<file path="src/rtl/bus_rr_arbiter_pkg.sv">
// rtl/bus_rr_arbiter_pkg.sv - shared constants, state type and round-robin search for the four-master bus
package bus_rr_arbiter_pkg;

    localparam int BUS_MASTER_CNT = 4;

    typedef logic [1:0] bus_owner_t;

    localparam bus_owner_t BUS_OWNER_M0 = 2'h0;
    localparam bus_owner_t BUS_OWNER_M1 = 2'h1;
    localparam bus_owner_t BUS_OWNER_M2 = 2'h2;
    localparam bus_owner_t BUS_OWNER_M3 = 2'h3;

    localparam logic ASSERTED_L   = 1'b0;
    localparam logic DEASSERTED_L = 1'b1;

    typedef enum logic {
        BUS_ARB_STATE_IDLE = 1'b0,
        BUS_ARB_STATE_BUSY = 1'b1
    } bus_arb_state_t;

    // Search ptr+1, ptr+2, ptr+3, ptr (mod 4); returns {found, index}.
    function automatic logic [2:0] rr_pick(input logic [BUS_MASTER_CNT-1:0] req,
                                           input bus_owner_t ptr);
        logic       found;
        bus_owner_t idx;
        bus_owner_t cand;
        found = 1'b0;
        idx   = BUS_OWNER_M0;
        for (int k = 1; k <= BUS_MASTER_CNT; k++) begin
            cand = bus_owner_t'(ptr + bus_owner_t'(k));
            if (!found && req[cand]) begin
                found = 1'b1;
                idx   = cand;
            end
        end
        return {found, idx};
    endfunction

endpackage

</file>
<file path="src/rtl/bus_rr_arbiter_timeout.sv">
// rtl/bus_rr_arbiter_timeout.sv - bus_timeout: slave-access watchdog forcing ready after a stall
module bus_timeout
    import bus_rr_arbiter_pkg::*;
#(
    parameter int TIMEOUT_CYCLES = 255
) (
    input  logic       clk,
    input  logic       reset_,
    input  logic       sAs_,
    input  logic       sRdy_,
    input  logic [1:0] owner,
    input  logic       toClr,
    output logic       toRdy_,
    output logic       toIrq,
    output logic [1:0] toMaster
);

    localparam int RAW_W = $clog2(TIMEOUT_CYCLES + 1);
    localparam int CW    = (RAW_W > 8) ? RAW_W : 8;
    localparam logic [CW-1:0] LAST = CW'(TIMEOUT_CYCLES - 1);

    logic [CW-1:0] cnt;
    logic          stall;
    logic          fire;

    // A stall is a strobed access with ready still high; it fires on the sample that would reach the limit.
    assign stall = (sAs_ == ASSERTED_L) && (sRdy_ == DEASSERTED_L);
    assign fire  = stall && (cnt == LAST);

    // Stall counter, one-cycle forced ready, sticky interrupt (set beats clear) and owner capture.
    always_ff @(posedge clk or negedge reset_) begin
        if (!reset_) begin
            cnt      <= '0;
            toRdy_   <= DEASSERTED_L;
            toIrq    <= 1'b0;
            toMaster <= BUS_OWNER_M0;
        end else begin
            cnt    <= (stall && !fire) ? cnt + 1'b1 : '0;
            toRdy_ <= fire ? ASSERTED_L : DEASSERTED_L;
            if (fire) begin
                toIrq    <= 1'b1;
                toMaster <= owner;
            end else if (toClr) begin
                toIrq <= 1'b0;
            end
        end
    end

endmodule

</file>
<file path="src/rtl/bus_rr_arbiter.sv">
// rtl/bus_rr_arbiter.sv - four-master round-robin bus arbiter; optional watchdog under BUS_TIMEOUT_EN
module bus_rr_arbiter
    import bus_rr_arbiter_pkg::*;
#(
    parameter int TIMEOUT_CYCLES = 255
) (
    input  logic       clk,
    input  logic       reset_,
    input  logic       m0Req_,
    input  logic       m1Req_,
    input  logic       m2Req_,
    input  logic       m3Req_,
    output logic       m0Grnt_,
    output logic       m1Grnt_,
    output logic       m2Grnt_,
    output logic       m3Grnt_,
    output logic [1:0] owner,
    input  logic       sAs_,
    input  logic       sRdy_,
    output logic       toRdy_,
    output logic       toIrq,
    output logic [1:0] toMaster,
    input  logic       toClr
);

    bus_arb_state_t            state, state_nxt;
    bus_owner_t                last_ptr, last_nxt;
    bus_owner_t                owner_q, owner_nxt;
    logic [BUS_MASTER_CNT-1:0] gnt_q, gnt_nxt;
    logic [BUS_MASTER_CNT-1:0] req;
    logic                      found;
    bus_owner_t                pick;

    assign req = ~{m3Req_, m2Req_, m1Req_, m0Req_};

    // Registered state, pointer, owner and one-hot grant; lastPtr=3 gives M0 first priority.
    always_ff @(posedge clk or negedge reset_) begin
        if (!reset_) begin
            state    <= BUS_ARB_STATE_IDLE;
            last_ptr <= BUS_OWNER_M3;
            owner_q  <= BUS_OWNER_M0;
            gnt_q    <= '0;
        end else begin
            state    <= state_nxt;
            last_ptr <= last_nxt;
            owner_q  <= owner_nxt;
            gnt_q    <= gnt_nxt;
        end
    end

    // Grant from IDLE, hold while owner requests, hand over or drop to IDLE on release.
    always_comb begin
        state_nxt     = state;
        last_nxt      = last_ptr;
        owner_nxt     = owner_q;
        gnt_nxt       = gnt_q;
        {found, pick} = rr_pick(req, last_ptr);
        case (state)
            BUS_ARB_STATE_IDLE: begin
                if (found) begin
                    state_nxt = BUS_ARB_STATE_BUSY;
                    last_nxt  = pick;
                    owner_nxt = pick;
                    gnt_nxt   = 4'(4'b0001 << pick);
                end
            end
            BUS_ARB_STATE_BUSY: begin
                // The releasing owner's request is high, so the search naturally skips it.
                if (!req[owner_q]) begin
                    if (found) begin
                        last_nxt  = pick;
                        owner_nxt = pick;
                        gnt_nxt   = 4'(4'b0001 << pick);
                    end else begin
                        state_nxt = BUS_ARB_STATE_IDLE;
                        gnt_nxt   = '0;
                    end
                end
            end
            default: begin
                state_nxt = BUS_ARB_STATE_IDLE;
                gnt_nxt   = '0;
            end
        endcase
    end

    assign m0Grnt_ = ~gnt_q[0];
    assign m1Grnt_ = ~gnt_q[1];
    assign m2Grnt_ = ~gnt_q[2];
    assign m3Grnt_ = ~gnt_q[3];
    assign owner   = owner_q;

`ifdef BUS_TIMEOUT_EN
    bus_timeout #(
        .TIMEOUT_CYCLES (TIMEOUT_CYCLES)
    ) u_timeout (
        .clk      (clk),
        .reset_   (reset_),
        .sAs_     (sAs_),
        .sRdy_    (sRdy_),
        .owner    (owner_q),
        .toClr    (toClr),
        .toRdy_   (toRdy_),
        .toIrq    (toIrq),
        .toMaster (toMaster)
    );
`else
    logic unused_watchdog_inputs;
    assign unused_watchdog_inputs = &{1'b0, sAs_, sRdy_, toClr};
    assign toRdy_   = DEASSERTED_L;
    assign toIrq    = 1'b0;
    assign toMaster = BUS_OWNER_M0;
`endif

endmodule

</file>
<file path="config.mk">
export PLATFORM = asap7
export DESIGN_NAME = bus_rr_arbiter
export DESIGN_NICKNAME = d
export VERILOG_FILES = /design/src/rtl/bus_rr_arbiter_pkg.sv /design/src/rtl/bus_rr_arbiter_timeout.sv /design/src/rtl/bus_rr_arbiter.sv
export SDC_FILE = /design/constraint.sdc
export NUM_CORES = 1
export LEC_CHECK = 0
export ABC_AREA = 0
export BUFFER_PORTS_ARGS = -buffer_cell BUFx2_ASAP7_75t_R
export CAP_MARGIN = 30
export CORE_MARGIN = 1
export CORE_UTILIZATION = 40
export CORNER = TC
export CTS_CLUSTER_DIAMETER = 5
export DETAILED_ROUTE_END_ITERATION = 12
export MAX_ROUTING_LAYER = M5
export PLACE_DENSITY = 0.65
export SYNTH_ARGS = -nofsm -noshare
export SYNTH_HDL_FRONTEND = slang
export SYNTH_SLANG_ARGS = --single-unit
</file>
<file path="constraint.sdc">
# times in ps, capacitances in fF
create_clock -name clk -period 397 [get_ports clk]
set_input_delay 39.7 -clock clk [delete_from_list [all_inputs] [get_ports clk]]
set_output_delay 39.7 -clock clk [all_outputs]
set_load 2 [all_outputs]
</file>
==> results of run 1 <==
-- worst reg2reg max path, stage by stage (launching register included) --
cell         delay, ps
DFFASRHQNx1         77
NOR2x1              19
OA211x2             41
AO21x1              32
OR3x1               42
OAI21x1             11
-- power groups by stage --
stage	sequential (mW)	clock, mW	combinational [mW]
floorplan	0.0559	0	0.0712
global placement	0.0541	0	0.0892
detailed placement	0.0543	0	0.0895
CTS	0.0536	0.0200	0.0900
global route	0.0547	0.0211	0.0942
finish	0.0536	0.0195	0.0895
-- cell usage in the layout (no fill, tap or decap) --
| cell type | n |
|---|---|
| NOR2x1 | 2 |
| AOI21x1 | 1 |
| AO221x1 | 3 |
| INVx2 | 3 |
| OR2x2 | 1 |
| OAI21x1 | 3 |
| OA211x2 | 4 |
| TIELOx1 | 3 |
| AND4x2 | 1 |
| AO21x1 | 3 |
| AND2x2 | 1 |
| OR3x1 | 5 |
| BUFx2 | 16 |
| AOI211x1 | 1 |
| DFFASRHQNx1 | 9 |
| AND3x1 | 1 |
| NAND2x1 | 4 |
| AO32x1 | 3 |
| TIEHIx1 | 10 |
| INVx1 | 10 |
| OA21x2 | 5 |
-- layer usage --
layer	global-route usage	wire [um]	up-vias
M1	-	-	259
M2	0.0984	56	316
M3	0.0868	68	32
M4	0.0277	16	11
M5	0.0284	9	0
M6	-	0	0
M7	-	0	-
-- sequential cells by signal (all words and copies together), names as in the netlist --
signal    cells
gnt_q         4
owner         2
state         1
last_ptr      2
-- per-stage QoR --
stage	utilization	setup WS, ps	std cells
after floorplan	-	160	77
after global placement	0.528	151	116
after detailed placement	0.528	153	116
after CTS	0.546	157	121
after global routing	0.546	152	121
final	0.546	157	121
-- cell families after synthesis --
family / Yosys count / share of synthesized area
AO/OA/AOI/OAI: 23 / 0.317
flip-flops: 9 / 0.406
other: 2 / 0.0104
AND/OR/NAND/NOR: 15 / 0.159
buffers and inverters: 17 / 0.107
-- worst min-delay path by stage --
| stage | start | to | slack, ps | depth (start not counted) |
|---|---|---|---|---|
| after floorplan | reset_ | last_ptr[0] | 13 | 0 |
| after global placement | reset_ | gnt_q[3] | 42 | 1 |
| after detailed placement | reset_ | gnt_q[0] | 42 | 1 |
| after CTS | reset_ | gnt_q[0] | 11 | 2 |
| after global routing | reset_ | gnt_q[0] | 8 | 2 |
| final | reset_ | gnt_q[0] | 12 | 2 |
-- final cells by class --
class | instances | share of cell area
tie cells | 13 | 0.0531
well taps | 32 | 0.0872
repair buffers | 12 | 0.0817
multi-input cells | 38 | 0.375
flip-flops and latches | 9 | 0.319
inverters | 13 | 0.0572
clock buffers | 4 | 0.0272
-- what timing repair did --
action	4_1_cts	5_1_grt
hold endpoints to repair	7	0
hold buffers	1	0
setup buffers	0	0
==> flow_summary.yaml, run 1 <==
outcome:
  status: "finished clean"
grt:
  grt_max_degree: 10
  grt_pass1_wl_um: 257
  overflow: 0
  grt_pass1_vias: 635
  gr-usage-all-layers: 0.0634
route:
  wl_um: 150
  drtPass1Iterations: 3
  drt_iter0_drc: 21
  num_vias: 618
  antenna_left: 0
  wl_per_cell_um: 1.24
  routed_via_density: 5.11
  drc: 0
synth:
  synthesis.area_um2: 8.41
  yosys_register_bits: 9
  netlist_instances: 66
  ys_top_cells_by_count: "INVx1 (10), DFFASRHQNx1 (9), OA21x2 (5), OR3x1 (5)"
  ys.flop_type: "DFFASRHQNx1"
  ys_top_cells_by_area: "DFFASRHQNx1 (41%), OA21x2 (6.1%), OA211x2 (5.5%)"
  ys_types: 21
  yosysTopAreaCell: "DFFASRHQNx1"
  synth_area_per_cell_um2: 0.127
  ys_seq_area_frac: 0.406
  synth_most_common_cell: "INVx1"
  yosysWarningCount: 1
  ys_async_sr_fraction: 1.00
  synth_top_area_share: 0.406
pwr:
  power_frac_seq: 0.330
  p_int_mw: 0.0975
  p_leak_nw: 6.33
  p_switching_mw: 0.0651
  combPwrFrac: 0.550
  swShare: 0.400
  powerDensity_nw_per_um2: 15200
  clkPwrFrac: 0.120
  finalPower_mw: 0.163
  max-vdd-ir-drop_uv: 4450
timing:
  fmax_ghz: 4.17
  rsz0062_at_grt: "no"
  slew_headroom: 0.815
  period_share: 0.604
  finalHoldViolations: 0
  setup_viol: 0
  skew_ps: 2.01
  slew_violations: 0
  fin_crit_ps: 240
  final.setup.tns_ps: 0
  worst_slew_pin_slew_ps: 59.2
  hold_slack_ps: 11.5
critical_path:
  path_buf_inv: 0
  cp-endpoint: "owner[1]"
  slowest_stage: "DFFASRHQNx1"
  ff2ff_path_depth: 5
  arrival_ps: 261
  critPathMaxFanout: 5
  crit_type: "register to register"
  critPathLaunchType: "register"
  reg2reg_to: "owner[1]"
  r2r-start: "owner[1]"
  crit_required_ps: 418
  path_depth: 5
  cpPeakStageDelay_ps: 77
  worstSetupStartpoint: "owner[1]"
  rrSetupSlack_ps: 157
  end_kind: "register"
  path_cells: "NOR2x1, OA211x2, AO21x1, OR3x1, OAI21x1"
  cp_top_family: "compound AO/OA/AOI/OAI gates"
final_layout:
  drive_above_1_share: 0.348
  fin_area_um2: 10.7
  area_growth_pct: 27.2
  final_nets: 99
  ff_latch_area_um2: 3.41
  n_fill_cell: 103
  n_antenna_cell: 0
  multi_input_area_um2: 4.01
min_path:
  hold_class: "primary input to async pin"
floorplanning:
  dieArea_um2: 43.4
  initial_core_util: 0.429
  fp.dieH_um: 6.59
  die_w_um: 6.59
  core_um2: 19.6
  rows: 16
  io_pins: 19
clock_tree:
  cts-buffers-inserted: 3
  clock_latency_ps: 39
  clk_pin_slew_ps: 18
  root_buffer: "BUFx2"
  h-tree-depth: 1
  cts_tree: "built"
  clock_path_buffers: 2
  cts.sinks: 9
  cts-resized-gates: 0
run:
  max_cap_viol_count: 0
placement:
  io_buffers: 11
  hpwl_um: 122
  globalplace.congestion: 0.503
  post_dp_cell_area_um2: 10.3
No activity file was read; power rests on OpenSTA's default activity.
==> inputs of run 2 (changes only) <==
--- a/config.mk
+++ b/config.mk
@@ -14,7 +14,7 @@
 export CTS_CLUSTER_DIAMETER = 5
 export DETAILED_ROUTE_END_ITERATION = 12
 export MAX_ROUTING_LAYER = M5
-export PLACE_DENSITY = 0.65
+export PLACE_DENSITY = 0.67
 export SYNTH_ARGS = -nofsm -noshare
 export SYNTH_HDL_FRONTEND = slang
 export SYNTH_SLANG_ARGS = --single-unit
==> constraint.sdc (replaced) <==
# times in ps, capacitances in fF
create_clock -name clk -period 205 [get_ports clk]
set_input_delay 20.5 -clock clk [delete_from_list [all_inputs] [get_ports clk]]
set_output_delay 20.5 -clock clk [all_outputs]
set_load 2 [all_outputs]
==> run 2 against run 1 <==
Against the previous run:
- the flow now finishes with violations (setup timing)
- clock skew grew 0.28 ps
- via count grew 16%
- global-route usage grew 0.27 points
==> flow_summary.yaml, run 2 (same netlist as run 1, synthesis figures left out) <==
outcome:
  status: "finished, violations left"
  violations: "setup timing"
clock_tree:
  clk_pin_slew_ps: 18
  clock_path_buffers: 2
  cts-buffers-inserted: 3
  cts.sinks: 9
  root_buffer: "BUFx2"
  clock_latency_ps: 39
  cts_tree: "built"
  cts-resized-gates: 0
  h-tree-depth: 1
route:
  antenna_left: 0
  routed_via_density: 5.35
  drc: 0
  wl_um: 159
  wl_per_cell_um: 1.19
  drt_iter0_drc: 3
  num_vias: 717
  drtPass1Iterations: 2
critical_path:
  r2r-start: "owner[0]"
  critPathMaxFanout: 7
  worstSetupStartpoint: "owner[0]"
  crit_required_ps: 225
  crit_type: "register to register"
  end_kind: "register"
  ff2ff_path_depth: 5
  arrival_ps: 256
  critPathLaunchType: "register"
  rrSetupSlack_ps: -31
timing:
  setup_viol: 8
  worst_slew_pin_slew_ps: 59.6
  fin_ws_ps: -30.5
  fmax_ghz: 4.25
  slew_violations: 0
  fin_crit_ps: 236
  period_share: 1.15
  rsz0062_at_grt: "yes"
  finalHoldViolations: 0
  slew_headroom: 0.814
  skew_ps: 2.28
  final.setup.tns_ps: -190
  hold_slack_ps: 8.12
final_layout:
  final_nets: 112
  n_antenna_cell: 0
  drive_above_1_share: 0.441
  largest_reg_flops: 4
  area_growth_pct: 40.7
  top_register: "gnt_q"
  fin_util: 0.604
  n_fill_cell: 104
  final_common_cell: "BUFx2"
  layout_common_cells: "BUFx2 (17), BUFx3 (12), INVx1 (10), TIEHIx1 (10), DFFASRHQNx1 (9)"
  fin_area_um2: 11.8
  fin_cells: 134
pwr:
  power_frac_seq: 0.291
  p_int_mw: 0.212
  max-vdd-ir-drop_uv: 8330
  swShare: 0.385
  finalPower_mw: 0.345
  p_leak_nw: 8.00
  powerDensity_nw_per_um2: 29100
  clkPwrFrac: 0.111
  p_switching_mw: 0.133
  combPwrFrac: 0.599
floorplanning:
  io_pins: 19
  dieArea_um2: 43.4
  initial_core_util: 0.429
  fp.dieH_um: 6.59
  die_w_um: 6.59
  core_um2: 19.6
  rows: 16
grt:
  grt_max_degree: 10
  grt_util_m3: 0.100
  grt_pass1_wl_um: 274
  grt_busiest_layer: "M3"
  overflow: 0
  gr-usage-all-layers: 0.0660
  grt_use_m4: 0.0297
  grt_pass1_vias: 664
  grtUsagem2: 0.0999
placement:
  hpwl_um: 129
  place_worst_setup_slack_ps: -32.5
  globalplace.congestion: 0.553
  io_buffers: 11
  place_inst: 126
  post_dp_cell_area_um2: 11.2
run:
  max_cap_viol_count: 0
min_path:
  hold_class: "primary input to async pin"
[run 2: cell count changes in the layout (fill, tap and decap cells not counted), sizes merged]
| cell | before | now |
|---|---|---|
| BUF | 16 | 29 |
[run 2: worst max-delay path: stages (launching register included)]
cell and delay [ps]:
DFFASRHQNx1 80, NAND2x1 16, OA211x2 38, AO221x1 40
OR3x1 34, OAI21x1 9
[run 2: layout make-up]
| cell class | count | area [um2] | share of cell area |
|---|---|---|---|
| Clock buffer | 4 | 0.292 | 0.0246 |
| Inverter | 13 | 0.612 | 0.0517 |
| Multi-Input combinational cell | 38 | 4.02 | 0.340 |
| Sequential cell | 9 | 3.41 | 0.288 |
| Tap cell | 32 | 0.933 | 0.0788 |
| Tie cell | 13 | 0.569 | 0.0480 |
| Timing Repair Buffer | 25 | 2.00 | 0.169 |
[run 2: timing repair]
item,in CTS,in global routing
hold buffers,2,0
endpoints found under the hold margin,9,0
pin swaps,4,2
setup buffers,2,0
setup endpoints to repair,8,8
[run 2: power groups by stage]
stage / Clock [mW] / Sequential (mW) / Combinational, mW
6_report: 0.0382 / 0.100 / 0.206
5_1_grt: 0.0414 / 0.102 / 0.216
4_1_cts: 0.0389 / 0.100 / 0.208
3_5_place_dp: 0 / 0.101 / 0.198
3_3_place_gp: 0 / 0.101 / 0.197
2_1_floorplan: 0 / 0.108 / 0.138
[run 2: path summary, 6_finish.rpt]
| check | end |
|---|---|
| max reg2reg | gnt_q[2] |
| max | gnt_q[2] |
| max in group asynchronous | last_ptr[1] |
| min | gnt_q[0] |
| min in group clk | gnt_q[0] |
| min reg2reg | gnt_q[2] |
[run 2: layer usage]
metal | vias to the layer above | wire length, um
M3 | 46 | 76
M5 | 0 | 4
M7 | - | 0
M2 | 378 | 57
M4 | 8 | 20
M6 | 0 | 0
M1 | 285 | -
==> inputs of run 3 (changes only) <==
--- a/config.mk
+++ b/config.mk
@@ -14,7 +14,7 @@
 export CTS_CLUSTER_DIAMETER = 5
 export DETAILED_ROUTE_END_ITERATION = 12
 export MAX_ROUTING_LAYER = M5
-export PLACE_DENSITY = 0.67
+export PLACE_DENSITY_LB_ADDON = 0.15
 export SYNTH_ARGS = -nofsm -noshare
 export SYNTH_HDL_FRONTEND = slang
 export SYNTH_SLANG_ARGS = --single-unit
==> run 3 against run 2 <==
Against the previous run:
- the run still ends with setup timing unresolved
- cell count is 1.5% higher
- clock skew is 0.18 ps lower
- non-clock buffer count is 2 higher
- power is 3.8% higher
- sequential power hardly changed
- sequential share of layout area is 0.56 points lower
- first-iteration DRC count grew to 6.0 times the previous value
==> flow_summary.yaml, run 3 (same netlist as run 1, synthesis figures left out) <==
timing:
  rsz0062_at_grt: "yes"
  fin_crit_ps: 233
  fin_ws_ps: -27.7
  hold_slack_ps: 9.47
  period_share: 1.13
  fmax_ghz: 4.30
  finalHoldViolations: 0
  slew_headroom: 0.844
  setup_viol: 8
  skew_ps: 2.10
  worst_slew_pin_slew_ps: 49.8
  slew_violations: 0
pwr:
  max-vdd-ir-drop_uv: 8730
  p_switching_mw: 0.137
  combPwrFrac: 0.621
  powerDensity_nw_per_um2: 29700
  p_leak_nw: 8.19
  swShare: 0.383
  p_int_mw: 0.221
  clkPwrFrac: 0.103
  power_frac_seq: 0.277
final_layout:
  top_register: "gnt_q"
  fin_cells: 136
  n_fill_cell: 120
  layout_common_cells: "BUFx2 (17), BUFx3 (14), INVx1 (10), TIEHIx1 (10), DFFASRHQNx1 (9)"
  fin_area_um2: 12.1
  final_nets: 114
  drive_above_1_share: 0.462
  area_growth_pct: 43.5
  fin_util: 0.616
  multi_input_area_um2: 4.08
  largest_reg_flops: 4
  final_common_cell: "BUFx2"
  ff_latch_area_um2: 3.41
  n_antenna_cell: 0
grt:
  grt_pass1_wl_um: 279
  grt_pass1_vias: 663
  gr-usage-all-layers: 0.0667
  overflow: 0
  grt_max_degree: 10
route:
  wl_m3_um: 75
  wl_um: 171
  drt_iter0_drc: 18
  num_vias: 710
  drc: 0
  antenna_left: 0
  routed_via_density: 5.22
  wl_m2_um: 71
  wl_per_cell_um: 1.26
  wl_m4_um: 17
  drtPass1Iterations: 2
critical_path:
  critPathMaxFanout: 5
  crit_type: "register to register"
  arrival_ps: 254
  cpPeakStageDelay_ps: 76
  end_kind: "register"
  path_cells: "BUFx3, OA21x2, AO21x2, OR3x1, OAI21x1"
  path_buf_inv: 1
  critPathLaunchType: "register"
  slowest_stage: "DFFASRHQNx1"
  cp_top_family: "flip-flops"
  crit_required_ps: 227
placement:
  hpwl_um: 136
  io_buffers: 11
  place_inst: 127
  place_worst_setup_slack_ps: -33.7
  post_dp_cell_area_um2: 11.3
  globalplace.congestion: 0.523
floorplanning:
  io_pins: 19
  fp.dieH_um: 6.59
  core_um2: 19.6
  dieArea_um2: 43.4
  initial_core_util: 0.429
  rows: 16
  die_w_um: 6.59
clock_tree:
  cts.sinks: 9
  clock_path_buffers: 2
  cts-buffers-inserted: 3
  root_buffer: "BUFx2"
  h-tree-depth: 1
  cts_tree: "built"
  clock_latency_ps: 38
  clk_pin_slew_ps: 17
outcome:
  violations: "setup timing"
  status: "finished, violations left"
run:
  max_cap_viol_count: 0
min_path:
  hold_class: "primary input to async pin"
[run 3: cell types whose count changed in the layout (fill, tap and decap cells not counted), sizes merged]
cell and delta:
BUF +2
[run 3: routing by layer]
| layer | track usage | vias to the layer above | part of all wire |
|---|---|---|---|
| M1 | - | 289 | - |
| M2 | 0.115 | 373 | 0.42 |
| M3 | 0.0906 | 40 | 0.44 |
| M4 | 0.0228 | 8 | 0.099 |
| M5 | 0.0243 | 0 | 0.035 |
| M6 | - | 0 | 0 |
| M7 | - | - | 0 |
[run 3: repair_timing]
action	CTS	global route
setup buffers	0	3
hold buffers	2	0
gates resized for setup	1	0
endpoints found under the setup margin	8	8
pin swaps	5	4
endpoints found under the hold margin	9	0
[run 3: final timing paths]
path                                from           to  slack, ps  depth (start not counted)
worst max-delay path            owner[0]     owner[1]        -28                          5
worst min-delay path              reset_     gnt_q[0]          9                          3
worst max register to register  owner[0]     owner[1]        -28                          5
worst min register to register  gnt_q[2]     gnt_q[2]         57                          1
max in group asynchronous         reset_  last_ptr[0]        161                          3
min in group clk                  m0Req_     gnt_q[1]         51                          4
[run 3: power groups by stage]
stage               clock [mW]  combinational (mW)  sequential, mW
CTS                     0.0373               0.209           0.100
floorplan                    0               0.138           0.108
detailed placement           0               0.204           0.102
finish                  0.0368               0.222          0.0991
global route            0.0395               0.234           0.100
global placement             0               0.203           0.101
[run 3: final cells by class]
cell class | count | share of cell area
tie | 13 | 0.0471
tap | 32 | 0.0773
timing repair buffer | 27 | 0.180
inverter | 13 | 0.0507
clock buffer | 4 | 0.0242
multi-input combinational | 38 | 0.338
sequential | 9 | 0.283
[run 3: stage by stage]
step | TNS (ps) | power [mW]
2_1_floorplan | -128 | 0.246
3_3_place_gp | -176 | 0.304
3_5_place_dp | -198 | 0.306
4_1_cts | -191 | 0.347
5_1_grt | -207 | 0.373
6_report | -167 | 0.358
[run 3: worst reg2reg max path: stages, from the launching register on]
cell,delay [ps]
DFFASRHQNx1,76
BUFx3,31
OA21x2,25
AO21x2,32
OR3x1,41
OAI21x1,12
